### src/rtl/wb_write_arbiter.sv
// rtl/wb_write_arbiter.sv - GPR write-back arbiter merging port A and FIFO-buffered port B (optional WB_SCOREBOARD_EN pending-bit scoreboard)
module wb_write_arbiter #(
    parameter int DATA_W     = 32,
    parameter int ADDR_W     = 5,
    parameter int DEPTH      = 2,
    parameter int STARVE_MAX = 8
) (
    input  logic              clk,
    input  logic              rst,
    input  logic              a_valid_i,
    input  logic [ADDR_W-1:0] a_waddr_i,
    input  logic [DATA_W-1:0] a_wdata_i,
    input  logic              b_valid_i,
    output logic              b_ready_o,
    input  logic [ADDR_W-1:0] b_waddr_i,
    input  logic [DATA_W-1:0] b_wdata_i,
    output logic              we_o,
    output logic [ADDR_W-1:0] waddr_o,
    output logic [DATA_W-1:0] wdata_o,
    output logic              stall_o
`ifdef WB_SCOREBOARD_EN
    ,
    input  logic                 iss_valid_i,
    input  logic [ADDR_W-1:0]    iss_addr_i,
    output logic [2**ADDR_W-1:0] pend_o
`endif
);

    localparam int PTR_W = (DEPTH > 1) ? $clog2(DEPTH) : 1;
    localparam int CNT_W = $clog2(DEPTH + 1);
    localparam int SW    = $clog2(STARVE_MAX + 1);

    typedef enum logic [1:0] {
        SEL_NONE = 2'd0,
        SEL_A    = 2'd1,
        SEL_B    = 2'd2
    } sel_e;

    logic [ADDR_W-1:0] mem_addr_q [DEPTH];
    logic [ADDR_W-1:0] mem_addr_d [DEPTH];
    logic [DATA_W-1:0] mem_data_q [DEPTH];
    logic [DATA_W-1:0] mem_data_d [DEPTH];
    logic [PTR_W-1:0]  wr_ptr_q, wr_ptr_d;
    logic [PTR_W-1:0]  rd_ptr_q, rd_ptr_d;
    logic [CNT_W-1:0]  count_q, count_d;
    logic [SW-1:0]     starve_q, starve_d;
    logic              stall_q, stall_d;
    logic              we_q, we_d;
    logic [ADDR_W-1:0] waddr_q, waddr_d;
    logic [DATA_W-1:0] wdata_q, wdata_d;

    logic fifo_empty;
    logic fifo_full;
    logic a_hit;
    logic push;
    logic pop;
    sel_e sel;

    always_comb begin
        fifo_empty = (count_q == '0);
        fifo_full  = (count_q == CNT_W'(DEPTH));
        a_hit      = a_valid_i && (a_waddr_i != '0);
        b_ready_o  = !rst && !fifo_full;
        // Writes to x0 complete the handshake but never occupy a slot.
        push       = b_valid_i && b_ready_o && (b_waddr_i != '0);
        if (a_hit) begin
            sel = SEL_A;
        end else if (!fifo_empty) begin
            sel = SEL_B;
        end else begin
            sel = SEL_NONE;
        end
        pop = (sel == SEL_B);
    end

    always_comb begin
        mem_addr_d = mem_addr_q;
        mem_data_d = mem_data_q;
        wr_ptr_d   = wr_ptr_q;
        rd_ptr_d   = rd_ptr_q;
        count_d    = count_q;
        if (push) begin
            mem_addr_d[wr_ptr_q] = b_waddr_i;
            mem_data_d[wr_ptr_q] = b_wdata_i;
            wr_ptr_d             = wr_ptr_q + PTR_W'(1);
        end
        if (pop) begin
            rd_ptr_d = rd_ptr_q + PTR_W'(1);
        end
        case ({push, pop})
            2'b10:   count_d = count_q + CNT_W'(1);
            2'b01:   count_d = count_q - CNT_W'(1);
            default: count_d = count_q;
        endcase
    end

    always_comb begin
        we_d    = (sel != SEL_NONE);
        waddr_d = waddr_q;
        wdata_d = wdata_q;
        case (sel)
            SEL_A: begin
                waddr_d = a_waddr_i;
                wdata_d = a_wdata_i;
            end
            SEL_B: begin
                waddr_d = mem_addr_q[rd_ptr_q];
                wdata_d = mem_data_q[rd_ptr_q];
            end
            default: ;
        endcase

        // Counts cycles the head waits; a pop or an empty FIFO restarts it.
        starve_d = '0;
        if (!pop && !fifo_empty) begin
            if (starve_q != SW'(STARVE_MAX)) begin
                starve_d = starve_q + SW'(1);
            end else begin
                starve_d = starve_q;
            end
        end
        stall_d = (starve_d == SW'(STARVE_MAX));
    end

    always_ff @(posedge clk or posedge rst) begin
        if (rst) begin
            for (int i = 0; i < DEPTH; i++) begin
                mem_addr_q[i] <= '0;
                mem_data_q[i] <= '0;
            end
            wr_ptr_q <= '0;
            rd_ptr_q <= '0;
            count_q  <= '0;
            starve_q <= '0;
            stall_q  <= 1'b0;
            we_q     <= 1'b0;
            waddr_q  <= '0;
            wdata_q  <= '0;
        end else begin
            mem_addr_q <= mem_addr_d;
            mem_data_q <= mem_data_d;
            wr_ptr_q   <= wr_ptr_d;
            rd_ptr_q   <= rd_ptr_d;
            count_q    <= count_d;
            starve_q   <= starve_d;
            stall_q    <= stall_d;
            we_q       <= we_d;
            waddr_q    <= waddr_d;
            wdata_q    <= wdata_d;
        end
    end

    assign we_o    = we_q;
    assign waddr_o = waddr_q;
    assign wdata_o = wdata_q;
    assign stall_o = stall_q;

`ifdef WB_SCOREBOARD_EN
    logic                 we_b_q, we_b_d;
    logic [2**ADDR_W-1:0] pend_q, pend_d;

    // Clear follows the registered B commit; a new issue the same cycle wins.
    always_comb begin
        we_b_d = pop;
        pend_d = pend_q;
        if (we_q && we_b_q) begin
            pend_d[waddr_q] = 1'b0;
        end
        if (iss_valid_i && (iss_addr_i != '0)) begin
            pend_d[iss_addr_i] = 1'b1;
        end
        pend_d[0] = 1'b0;
    end

    always_ff @(posedge clk or posedge rst) begin
        if (rst) begin
            we_b_q <= 1'b0;
            pend_q <= '0;
        end else begin
            we_b_q <= we_b_d;
            pend_q <= pend_d;
        end
    end

    assign pend_o = pend_q;
`endif

endmodule

### config.mk
export PLATFORM = asap7
export DESIGN_NAME = wb_write_arbiter
export DESIGN_NICKNAME = d
export VERILOG_FILES = /design/src/rtl/wb_write_arbiter.sv
export SDC_FILE = /design/constraint.sdc
export NUM_CORES = 1
export LEC_CHECK = 0
export BUFFER_PORTS_ARGS = -buffer_cell BUFx2_ASAP7_75t_R
export CORE_MARGIN = 3
export CORE_UTILIZATION = 53
export CORNER = WC
export DETAILED_ROUTE_END_ITERATION = 7
export PLACE_DENSITY_LB_ADDON = 0.08
export SYNTH_ARGS = -nofsm -noshare
export SYNTH_HDL_FRONTEND = slang
export SYNTH_SLANG_ARGS = --single-unit
### constraint.sdc
# times in ps, capacitances in fF
create_clock -name clk -period 980 [get_ports clk]
set_input_delay 245 -clock clk [delete_from_list [all_inputs] [get_ports clk]]
set_output_delay 245 -clock clk [all_outputs]
set_load 10 [all_outputs]
# Word level (Yosys, flattened, before mapping)
# Index checks and enable logic that the tools add are counted.
dict set report op_classes {
  n_reduce_logical 16
  n_addsub 5
  n_mux 19
  bitwise 2
  magnitude_cmp 3
  n_eq_ne 7
}
# operator n
set op_table {}
lappend op_table {{$mux W32} 4}
lappend op_table {{$bwmux W64} 1}
lappend op_table {{$pmux W32 S2} 1}
lappend op_table {{$demux W32 S1} 1}
lappend op_table {{$mux W5} 4}
lappend op_table {{$bwmux W10} 1}
lappend op_table {{$pmux W5 S2} 1}
lappend op_table {{$reduce_bool A5 Y1} 2}
lappend op_table {{$mux W4} 2}
lappend op_table {{$eq A2 B2 Y1 const B} 3}
lappend op_table {{$logic_and A1 B1 Y1} 6}
lappend op_table {{$reduce_bool A2 Y1} 3}
lappend op_table {{$demux W5 S1} 1}
lappend op_table {{$add A4 B1 Y4 const B} 1}
lappend op_table {{$eq A2 B1 Y1 const B} 2}
lappend op_table {{$eq A4 B4 Y1 const B} 1}
lappend op_table {{$ge A2 B2 Y1 const B} 2}
lappend op_table {{$logic_not A1 Y1} 4}
lappend op_table {{$mux W2} 2}
lappend op_table {{$ne A4 B4 Y1 const B} 1}
lappend op_table {{$not A1 Y2} 2}
lappend op_table {{$pmux W2 S2} 1}
lappend op_table {{$add A1 B1 Y1 const B} 2}
lappend op_table {{$add A2 B1 Y2 const B} 1}
lappend op_table {{other kinds (3)} 3}
dict set report totals {
  output_inout_bits 40
  reg_bits 121
  input_bits 78
}

# Depth between registers and ports, before layout
# Gate-level depths: netlist of run 1.
dict set report logic_depth {
  ltp_word 8
  ltp_mapped 6
  mapped_depth_nobuf 4
}

# Least setup slack after synthesis of run 1
# OpenSTA, ideal clock, no wires.
dict set report synth_path {
  path_kind {input-to-reg}
  from {input port rst}
  to {register mem_addr_q[9] (netlist bit)}
  setup_ps 14.1
  t_required_ps 965.9
  t_arrival_ps 796.8
  path_slack_ps 169.1
  stages 6
  cell_sequence {INVx2 > OA211x2 > BUFx3 > BUFx2 > AND4x1 > AOI21x1}
}
dict set report synth_via {
  elab_chain_cells 4
}
# item line
set synth_lines {}
lappend synth_lines {{from (decl)} 9} ;# input logic rst,
lappend synth_lines {{$logic_not A1 Y1 (no line)} --}
lappend synth_lines {{$logic_and A1 B1 Y1} 63} ;# b_ready_o = !rst && !fifo_full;
lappend synth_lines {{$logic_and A1 B1 Y1 (2 in series)} 65} ;# push = b_valid_i && b_ready_o && (b_waddr_i != '0);
lappend synth_lines {{to (signal assigned)} 140} ;# mem_addr_q <= mem_addr_d;
lappend synth_lines {{to (decl)} 39} ;# logic [ADDR_W-1:0] mem_addr_q [DEPTH];
# Every way passes these cells.
# A chain may end at the register's enable or synchronous reset.

# Worst setup path after layout of run 1
dict set report layout_path {
  from {register count_q[1]}
  to {output port b_ready_o}
}
dict set report layout_via {
  elab_chain_cells 3
}
# item line
set layout_lines {}
lappend layout_lines {{from (decl)} 45} ;# logic [CNT_W-1:0] count_q, count_d;
lappend layout_lines {{from (signal assigned)} 144} ;# count_q <= count_d;
lappend layout_lines {{$eq A2 B2 Y1} 61} ;# fifo_full = (count_q == CNT_W'(DEPTH));
lappend layout_lines {{$logic_not A1 Y1} 63}
lappend layout_lines {{$logic_and A1 B1 Y1} 63}
lappend layout_lines {{to (decl)} 14} ;# output logic b_ready_o,
# Every way passes these cells.

==> qor.yml, run 1 <==
setup_ws_ps: 341
finClkSkew_ps: 7.10
finalCritPeriodShare: 0.652
grt_max_degree: 77
area_delta_synth_final_pct: 19.1
swShare: 0.380
cts_resized: 0
seqCellArea_sq_um: 45.9
syn_area_per_cell_sq_um: 0.147
p_leak_nw: 963
drt_iter0_markers: 189
drt_pass1_iterations: 4
setup.worst_path.start_class: "flip-flop"
final_cells: 952
cp-end-kind: "output pin"
layout_min_cycle_time_ps: 639
combPwrFrac: 0.406
rsz0062_at_grt: "no"
power.density_mw_per_mm2: 5340
max_freq_mhz: 1570
h-tree-depth: 4
nets: 921
grt-ovfl-total: 0
cts_inserted_buffers: 17
tns_ps: 0
ys_types: 30
hold_viol: 0
p_int_w: 0.000367
cts_setup_buffers: 0
total_power_w: 0.000593
die_x_um: 19.3
regToRegSetupSlack_ps: 434
synth-seq-cells: 121
clk_latency_ps: 122
antennaDiodeCount: 0
design.portCount: 118
power_frac_seq: 0.381
clkPwrFrac: 0.213
maxSlewHeadroom: 0.0784
grt_pass1_wl_um: 3400
synthesis.area_sq_um: 93.3
hp-class: "flip-flop to flip-flop"
placed_cells: 920
ctsRootBufferMaster: "BUFx4"
cp_max_fo: 5
post-place-ws_ps: 240
die-area_sq_um: 371
drc_errors: 0
setup_violations: 0
tightest_slew_ps: 295
vias_per_cell: 7.23
p_sw_w: 0.000226
num-fill-cells: 920
port_buffers: 117
start_util: 0.544
routedWlPerCell_um: 2.32
wl_um: 2210
critPathRequiredTime_ps: 735
clk_pin_slew_ps: 21
criticalPathCategory: "flip-flop to output pin"
vias: 6879
vdd_ir_drop_max_uv: 1840
status: "finished clean"
ys_seq_area_frac: 0.492
clock_sinks: 121
max-cap-violations: 0
drive_above_1_share: 0.291
cp.arrival_ps: 394
hpwlAfterDp_um: 1530
grt_usage: 0.0718
chipHeight_um: 19.3
synth_cells: 635
rows: 48
gp_congestion: 0.533
first_global_vias: 6275
cts_max_path_buffers: 2
multi_input_area_sq_um: 36.8
timing.hold.ws_ps: 83.2
core_sq_um: 171
cts_tree: "built"
ys_warn_count: 1
holdBufCountCts: 0
antenna_left: 0
drv_slew: 0
layout by cell type, fill, tap and decap left out, types with 2 or more instances in the layout:
master       synthesis  layout
BUFx2               37     129
DFFASRHQNx1        121     121
TIEHIx1              1     121
INVx1              119     118
AND4x1              77      77
AOI21x1             73      73
NAND2x1             39      39
OA211x2             38      38
AO221x1             36      36
OA21x2              36      36
BUFx10               0      20
AO21x1               6       6
OR3x1                4       4
AND3x1               4       4
AND2x2               3       3
XOR2x2               3       3
INVx3                0       3
BUFx8                0       3
BUFx3               15       3
OR5x1                2       2
INVx2                2       2
XNOR2x2              2       2
BUFx5                2       2
per-layer routing:
metal  GRT usage  wire [um]  share of wire
M5        0.0308        133          0.060
M7             0          0              0
M3         0.138       1040           0.47
M2         0.152        755           0.34
M4        0.0319        283           0.13
M6             0          0              0
layout make-up:
class                      instances  area share
clock inverter                     4     0.00276
multi-input combinational        331       0.331
clock buffer                      28      0.0450
tap                               96      0.0252
sequential                       121       0.413
inverter                         121      0.0484
timing repair buffer             130      0.0865
tie                              121      0.0477
power groups by stage:
stage / clock network (W) / registers [W] / logic, W
after global placement: 0 / 0.000227 / 0.000238
final: 0.000127 / 0.000226 / 0.000241
after floorplan: 0 / 0.000224 / 0.000211
after global routing: 0.000132 / 0.000229 / 0.000253
after detailed placement: 0 / 0.000229 / 0.000241
after CTS: 0.000128 / 0.000226 / 0.000242
kinds of logic after synthesis:
logic type	share of synthesized area
AO/OA/AOI/OAI	0.248
XOR/XNOR	0.00860
buffers and inverters	0.113
flip-flops	0.492
other	0.000469
AND/OR/NAND/NOR	0.138
registers in the layout, summed over array words and instances, names as in the netlist:
register,flops
rd_ptr_q,1
mem_data_q,64
waddr_o,5
wdata_o,32
mem_addr_q,10
starve_q,4
wr_ptr_q,1
we_o,1
count_q,2
stall_o,1
synthesized netlist by cell type:
cell | number | area share
BUFx3 | 15 | 0.014
INVx1 | 119 | 0.056
AND2x2 | 3 | 0.0028
NAND3x1 | 1 | 0.0017
NAND2x1 | 39 | 0.037
AO21x1 | 6 | 0.0056
TIEHIx1 | 1 | 0.00047
OR5x1 | 2 | 0.0025
DFFASRHQNx1 | 121 | 0.49
AO211x2 | 1 | 0.0025
OR3x1 | 4 | 0.0038
BUFx6f | 6 | 0.0094
AOI21x1 | 73 | 0.091
BUFx4f | 1 | 0.0013
OA21x2 | 36 | 0.039
OA211x2 | 38 | 0.048
BUFx2 | 37 | 0.029
OAI21x1 | 1 | 0.0013
BUFx5 | 2 | 0.0025
NOR2x1 | 1 | 0.00094
AO221x1 | 36 | 0.056
AND3x1 | 4 | 0.0038
OAI22x1 | 1 | 0.0016
AND2x4 | 1 | 0.0016
AND4x1 | 77 | 0.084
AO22x1 | 1 | 0.0014
AO32x1 | 1 | 0.0013
XOR2x2 | 3 | 0.0052
INVx2 | 2 | 0.0013
XNOR2x2 | 2 | 0.0034
path summary, 6_finish.rpt:
check                                      startpoint                    endpoint  cells after the start
min                        mem_data_q[16]$_DFFE_PP0P_  mem_data_q[16]$_DFFE_PP0P_                      1
max in group asynchronous                         rst      count_q[1]$_DFFE_PP0P_                      3
min in group asynchronous                         rst     wdata_o[30]$_DFFE_PP0P_                      2
max reg2reg                      wr_ptr_q$_DFFE_PP0P_  mem_data_q[38]$_DFFE_PP0P_                      4
max                            count_q[1]$_DFFE_PP0P_                   b_ready_o                      4
min reg2reg                mem_data_q[16]$_DFFE_PP0P_  mem_data_q[16]$_DFFE_PP0P_                      1
per-stage QoR:
stage | util | area, sq um
5_1_grt | 0.648 | 111
2_1_floorplan | - | 98.5
3_5_place_dp | 0.617 | 106
4_1_cts | 0.648 | 111
6_report | 0.648 | 111
3_3_place_gp | 0.617 | 106
worst max-delay path, cell delays in order (launching register included):
cell	delay, ps
DFFASRHQNx1	114
INVx1	39
AND2x2	44
NOR2x1	17
BUFx2	56
Power figures use the tool's default switching activity.
==> inputs of run 2 (changes only) <==
==> constraint.sdc (replaced) <==
# times in ps, capacitances in fF
create_clock -name clk -period 590 [get_ports clk]
set_input_delay 147.5 -clock clk [delete_from_list [all_inputs] [get_ports clk]]
set_output_delay 147.5 -clock clk [all_outputs]
set_load 10 [all_outputs]
==> run 2 against run 1 <==
Effect of this change: critical path depth unchanged; non-clock buffer count increased by 9; routed wire length decreased by 0.18%; clock power increased by 58%; sequential share of layout area decreased by 0.48 points; final cell count increased by 0.53%.
==> qor.yml, run 2 (synthesis gave the netlist of run 1 again) <==
clk_latency_ps: 123  # was 122 ps
p_leak_nw: 993  # was 963 nW
drt_iter0_markers: 168  # was 189
power_frac_seq: 0.386  # was 0.381
hpwlAfterDp_um: 1560  # was 1530 um
start_util: 0.544  # unchanged
cts_tree: "built"  # unchanged
setup_violations: 0  # unchanged
gp_congestion: 0.532  # was 0.533
clock_sinks: 121  # unchanged
combPwrFrac: 0.409  # was 0.406
cp.buffers_inverters: 2  # unchanged
max_stage_delay_ps: 113  # was 114 ps
first_global_vias: 6315  # was 6275
drive_above_1_share: 0.295  # was 0.291
nets: 930  # was 921
cts_max_path_buffers: 2  # unchanged
finalCritPeriodShare: 0.915
final_cell_mix: "132 x BUFx2, 121 x DFFASRHQNx1, 121 x TIEHIx1"  # was 129 x BUFx2, 121 x DFFASRHQNx1, 121 x TIEHIx1
cp.arrival_ps: 392  # was 394 ps
grt_pass1_wl_um: 3360  # was 3400 um
num-fill-cells: 954  # was 920
vdd_ir_drop_max_uv: 2820  # was 1840 uV
hold_viol: 0  # unchanged
antenna_left: 0  # unchanged
layout_min_cycle_time_ps: 540
swShare: 0.378  # was 0.380
port_buffers: 117  # unchanged
cp_max_fo: 5  # unchanged
cp-end-kind: "output pin"  # unchanged
final_common_cell: "BUFx2"  # unchanged
crit_path_top_delay_cell: "DFFASRHQNx1"  # unchanged
power.density_mw_per_mm2: 8730  # was 5340 mW/mm^2
drc_errors: 0  # unchanged
vias: 6801  # was 6879
setup.worst_path.start_class: "flip-flop"  # unchanged
drv_slew: 0  # unchanged
grt_max_degree: 111  # was 77
cts_resized: 0  # unchanged
top_register: "mem_data_q"  # unchanged
vias_per_cell: 7.11  # was 7.23
holdBufCountCts: 0  # unchanged
largest_reg_flops: 64  # unchanged
status: "finished clean"  # unchanged
area_delta_synth_final_pct: 20.5  # was 19.1%
die-area_sq_um: 371  # unchanged
routedWlPerCell_um: 2.30  # was 2.32 um
rsz0062_at_grt: "no"  # unchanged
tightest_slew_ps: 226  # was 295 ps
antennaDiodeCount: 0  # unchanged
p_int_w: 0.000609  # was 0.000367 W
h-tree-depth: 4  # unchanged
tns_ps: 0  # unchanged
max_freq_mhz: 1850
ctsRootBufferMaster: "BUFx4"  # unchanged
maxSlewHeadroom: 0.293  # was 0.0784
wl_um: 2210  # about the same
criticalPathCategory: "flip-flop to output pin"  # unchanged
max-cap-violations: 0  # unchanged
core_sq_um: 171  # unchanged
drt_pass1_iterations: 4  # unchanged
die_x_um: 19.3  # unchanged
clkPwrFrac: 0.205  # was 0.213
rows: 48  # unchanged
chipHeight_um: 19.3  # unchanged
hp-class: "input port to asynchronous set/reset pin"  # was flip-flop to flip-flop
setup_ws_ps: 50.2  # was 341 ps
post-place-ws_ps: 87.7  # was 240 ps
critPathRequiredTime_ps: 443  # was 735 ps
grt_usage: 0.0711  # was 0.0718
grt-ovfl-total: 0  # unchanged
cts_inserted_buffers: 17  # unchanged
design.portCount: 118  # unchanged
p_sw_w: 0.000371  # was 0.000226 W
cp_top_family: "flip-flops"  # unchanged
clk_pin_slew_ps: 20  # was 21 ps
cts_setup_buffers: 0  # unchanged
worstPathCellList: "INVx1, AND2x2, NOR2x1, BUFx2"  # unchanged
finClkSkew_ps: 7.43  # was 7.10 ps
## run 2: cell count changes in the layout (fill, tap and decap cells not counted)
cell | before | now
BUFx24 | 0 | 2
INVx3 | 3 | 1
BUFx3 | 3 | 2
BUFx8 | 3 | 5
BUFx6f | 0 | 4
BUFx10 | 20 | 18
INVx4 | 1 | 0
BUFx2 | 129 | 132
## run 2: worst register-to-register path: stages, from the launching register on
cell	delay, ps
DFFASRHQNx1	116
INVx1	44
OA211x2	100
BUFx5	91
AND4x1	62
AOI21x1	18
## run 2: worst paths after layout
path | from | to | slack, ps | cells past startpoint
max in group asynchronous | rst | count_q[1]$_DFFE_PP0P_ | 341 | 5
worst min register to register | mem_data_q[28]$_DFFE_PP0P_ | mem_data_q[28]$_DFFE_PP0P_ | 84 | 1
worst max-delay path | count_q[1]$_DFFE_PP0P_ | b_ready_o | 50 | 4
worst max register to register | count_q[0]$_DFFE_PP0P_ | mem_addr_q[8]$_DFFE_PP0P_ | 144 | 5
worst min-delay path | rst | waddr_o[1]$_DFFE_PP0P_ | 47 | 2
min in group clk | a_wdata_i[22] | wdata_o[22]$_DFFE_PP0P_ | 59 | 2
## run 2: per-stage QoR
step	std cells	utilization	area [sq um]	power, W	hold slack [ps]
floorplan	755	-	98.5	0.000722	81.1
global placement	927	0.621	107	0.000777	83.3
detailed placement	927	0.621	107	0.000784	84.2
CTS	955	0.650	111	0.000983	43.7
global route	957	0.655	112	0.00101	39.7
finish	957	0.655	112	0.000981	47.5
## run 2: routing by layer
metal  vias to the layer above  wire length (um)  GRT usage
M7                           -                 0          0
M6                           0                 0          0
M5                           0               157     0.0344
M4                          82               271     0.0332
M3                         482              1010      0.136
M2                        3717               762      0.146
M1                        2520                 -          -
## run 2: final cells by class
| cell class | count | area [sq um] | share of cell area |
|---|---|---|---|
| flip-flops and latches | 121 | 45.9 | 0.408 |
| repair buffers | 139 | 11.3 | 0.100 |
| multi-input cells | 331 | 36.8 | 0.328 |
| clock inverters | 1 | 0.0729 | 0.000649 |
| tie cells | 121 | 5.29 | 0.0471 |
| clock buffers | 27 | 4.87 | 0.0433 |
| well taps | 96 | 2.80 | 0.0249 |
| inverters | 121 | 5.38 | 0.0479 |
## run 2: power by group through the flow
stage / registers [W] / logic (W) / clock network, W
2_1_floorplan: 0.000372 / 0.000350 / 0
3_3_place_gp: 0.000381 / 0.000396 / 0
3_5_place_dp: 0.000383 / 0.000401 / 0
4_1_cts: 0.000379 / 0.000402 / 0.000202
5_1_grt: 0.000384 / 0.000421 / 0.000209
6_report: 0.000379 / 0.000401 / 0.000201
==> inputs of run 3 (changes only) <==
--- a/config.mk
+++ b/config.mk
@@ -9,8 +9,9 @@
 export CORE_MARGIN = 3
 export CORE_UTILIZATION = 53
 export CORNER = WC
+export CTS_CLUSTER_DIAMETER = 30
 export DETAILED_ROUTE_END_ITERATION = 7
-export PLACE_DENSITY_LB_ADDON = 0.08
+export PLACE_DENSITY = 0.81
 export SYNTH_ARGS = -nofsm -noshare
 export SYNTH_HDL_FRONTEND = slang
 export SYNTH_SLANG_ARGS = --single-unit
==> constraint.sdc (replaced) <==
# times in ps, capacitances in fF
create_clock -name clk -period 545 [get_ports clk]
set_input_delay 136.25 -clock clk [delete_from_list [all_inputs] [get_ports clk]]
set_output_delay 136.25 -clock clk [all_outputs]
set_load 10 [all_outputs]
==> run 3 against run 2 <==
Effect of this change: combinational power increased by 8.5%; sequential cell count unchanged; global-route usage about the same; sequential share of layout area increased by 0.15 points; critical path depth unchanged; count of clock-buffer cells in the layout decreased by 1; cell area decreased by 0.36%; die area unchanged; worst hold slack got worse by 0.11 ps; clock skew increased by 1.3 ps; routed wire length decreased by 0.45%; largest power group unchanged; register-to-register slack got worse by 49 ps.
==> qor.yml, run 3 (synthesis gave the netlist of run 1 again) <==
status: "finished clean"  # unchanged
hpwlAfterDp_um: 1620  # was 1560 um
grtUsagem3: 0.134  # was 0.136
criticalPathCategory: "flip-flop to output pin"  # unchanged
cp.arrival_ps: 392  # about the same
area_delta_synth_final_pct: 20.0  # was 20.5%
utilization: 0.653  # was 0.655
core_sq_um: 171  # unchanged
die_x_um: 19.3  # unchanged
cts_tree: "built"  # unchanged
cts_max_path_buffers: 2  # unchanged
grt_pass1_wl_um: 3350  # was 3360 um
gp_congestion: 0.550  # was 0.532
wl_m3_um: 1010  # about the same
antennaDiodeCount: 0  # unchanged
p_leak_nw: 982  # was 993 nW
combPwrFrac: 0.411  # was 0.409
drt_pass1_iterations: 4  # unchanged
finalCritPeriodShare: 0.969
setup_ws_ps: 17.1  # was 50.2 ps
antenna_left: 0  # unchanged
max-cap-violations: 0  # unchanged
maxSlewHeadroom: 0.184  # was 0.293
cp_max_fo: 5  # unchanged
num-fill-cells: 848  # was 954
die-area_sq_um: 371  # unchanged
clk_pin_slew_ps: 21  # was 20 ps
grtUsagem2: 0.143  # was 0.146
use_m4: 0.0340  # was 0.0332
m2Wirelength_um: 666  # was 762 um
swShare: 0.383  # was 0.378
top_register: "mem_data_q"  # unchanged
power.density_mw_per_mm2: 9470  # was 8730 mW/mm^2
rows: 48  # unchanged
finClkSkew_ps: 8.77  # was 7.43 ps
p_int_w: 0.000652  # was 0.000609 W
vias: 6836  # was 6801
vias_per_cell: 7.11  # about the same
drv_slew: 0  # unchanged
wl_um: 2200  # was 2210 um
vdd_ir_drop_max_uv: 3120  # was 2820 uV
setup.worst_path.start_class: "flip-flop"  # unchanged
drive_above_1_share: 0.299  # was 0.295
design.portCount: 118  # unchanged
final_cell_mix: "134 x BUFx2, 121 x DFFASRHQNx1, 121 x TIEHIx1"  # was 132 x BUFx2, 121 x DFFASRHQNx1, 121 x TIEHIx1
holdBufCountCts: 0  # unchanged
tightest_slew_ps: 261  # was 226 ps
chipHeight_um: 19.3  # unchanged
hold_viol: 0  # unchanged
wl_m4_um: 334  # was 271 um
power_frac_seq: 0.384  # was 0.386
largest_reg_flops: 64  # unchanged
max_freq_mhz: 1890
grt-ovfl-total: 0  # unchanged
nets: 932  # was 930
clock_sinks: 121  # unchanged
gr-max-usage-layer: "M2"  # unchanged
ctsRootBufferMaster: "BUFx4"  # unchanged
post-place-ws_ps: 77.1  # was 87.7 ps
routedWlPerCell_um: 2.28  # was 2.30 um
clk_latency_ps: 123  # about the same
total_power_w: 0.00106  # was 0.000981 W
port_buffers: 117  # unchanged
final_common_cell: "BUFx2"  # unchanged
cp-end-kind: "output pin"  # unchanged
setup_violations: 0  # unchanged
critPathRequiredTime_ps: 409  # was 443 ps
first_global_vias: 6241  # was 6315
rsz0062_at_grt: "no"  # unchanged
grt_max_degree: 95  # was 111
hp-class: "input port to flip-flop"  # was input port to asynchronous set/reset pin
tns_ps: 0  # unchanged
drt_iter0_markers: 308  # was 168
p_sw_w: 0.000406  # was 0.000371 W
h-tree-depth: 4  # unchanged
cts_inserted_buffers: 17  # unchanged
drc_errors: 0  # unchanged
layout_min_cycle_time_ps: 528
clkPwrFrac: 0.206  # was 0.205
grt_usage: 0.0708  # was 0.0711
start_util: 0.544  # unchanged
-- run 3: final timing paths --
kind,cells past startpoint,slack [ps],endpoint,from
worst max register to register,5,95,mem_data_q[47]$_DFFE_PP0P_,count_q[0]$_DFFE_PP0P_
min in group asynchronous,3,95,waddr_o[2]$_DFFE_PP0P_,rst
worst max-delay path,4,17,b_ready_o,count_q[1]$_DFFE_PP0P_
worst min-delay path,2,47,wdata_o[5]$_DFFE_PP0P_,a_wdata_i[5]
worst min register to register,1,83,mem_data_q[21]$_DFFE_PP0P_,mem_data_q[21]$_DFFE_PP0P_
max in group asynchronous,4,212,mem_data_q[55]$_DFFE_PP0P_,rst
-- run 3: cell type report --
type                            count  area (sq um)  share of cell area
Tap cell                           96          2.80              0.0250
Tie cell                          121          5.29              0.0473
Timing Repair Buffer              141          10.8              0.0964
Clock inverter                      5         0.394             0.00352
Sequential cell                   121          45.9               0.410
Multi-Input combinational cell    331          36.8               0.329
Inverter                          121          5.38              0.0481
Clock buffer                       26          4.62              0.0413
-- run 3: timing repair --
action	CTS	global route
setup buffers	0	1
endpoints found under the setup margin	0	1
resized for setup	0	0
-- run 3: routing by layer --
layer  vias up  share of wire
M7           -              0
M6           0              0
M5           4          0.084
M4          99           0.15
M3         563           0.46
M2        3643           0.30
M1        2527              -
-- run 3: worst max-delay path, stage by stage (launching register included) --
cell         delay [ps]
DFFASRHQNx1         111
INVx1                39
AND2x2               43
NOR2x1               17
BUFx2                57
-- run 3: power groups by stage --
stage | clock network, W | logic, W | registers (W)
final | 0.000218 | 0.000435 | 0.000407
after global routing | 0.000226 | 0.000456 | 0.000412
after global placement | 0 | 0.000429 | 0.000408
after floorplan | 0 | 0.000379 | 0.000403
after CTS | 0.000219 | 0.000436 | 0.000407
after detailed placement | 0 | 0.000435 | 0.000411
-- run 3: metrics by stage --
step / cell area [sq um] / hold slack [ps] / instances
2_1_floorplan: 98.5 / 81.1 / 755
3_3_place_gp: 107 / 83.3 / 930
3_5_place_dp: 107 / 84.2 / 930
4_1_cts: 112 / 45.6 / 961
5_1_grt: 112 / 39.5 / 962
6_report: 112 / 47.4 / 962
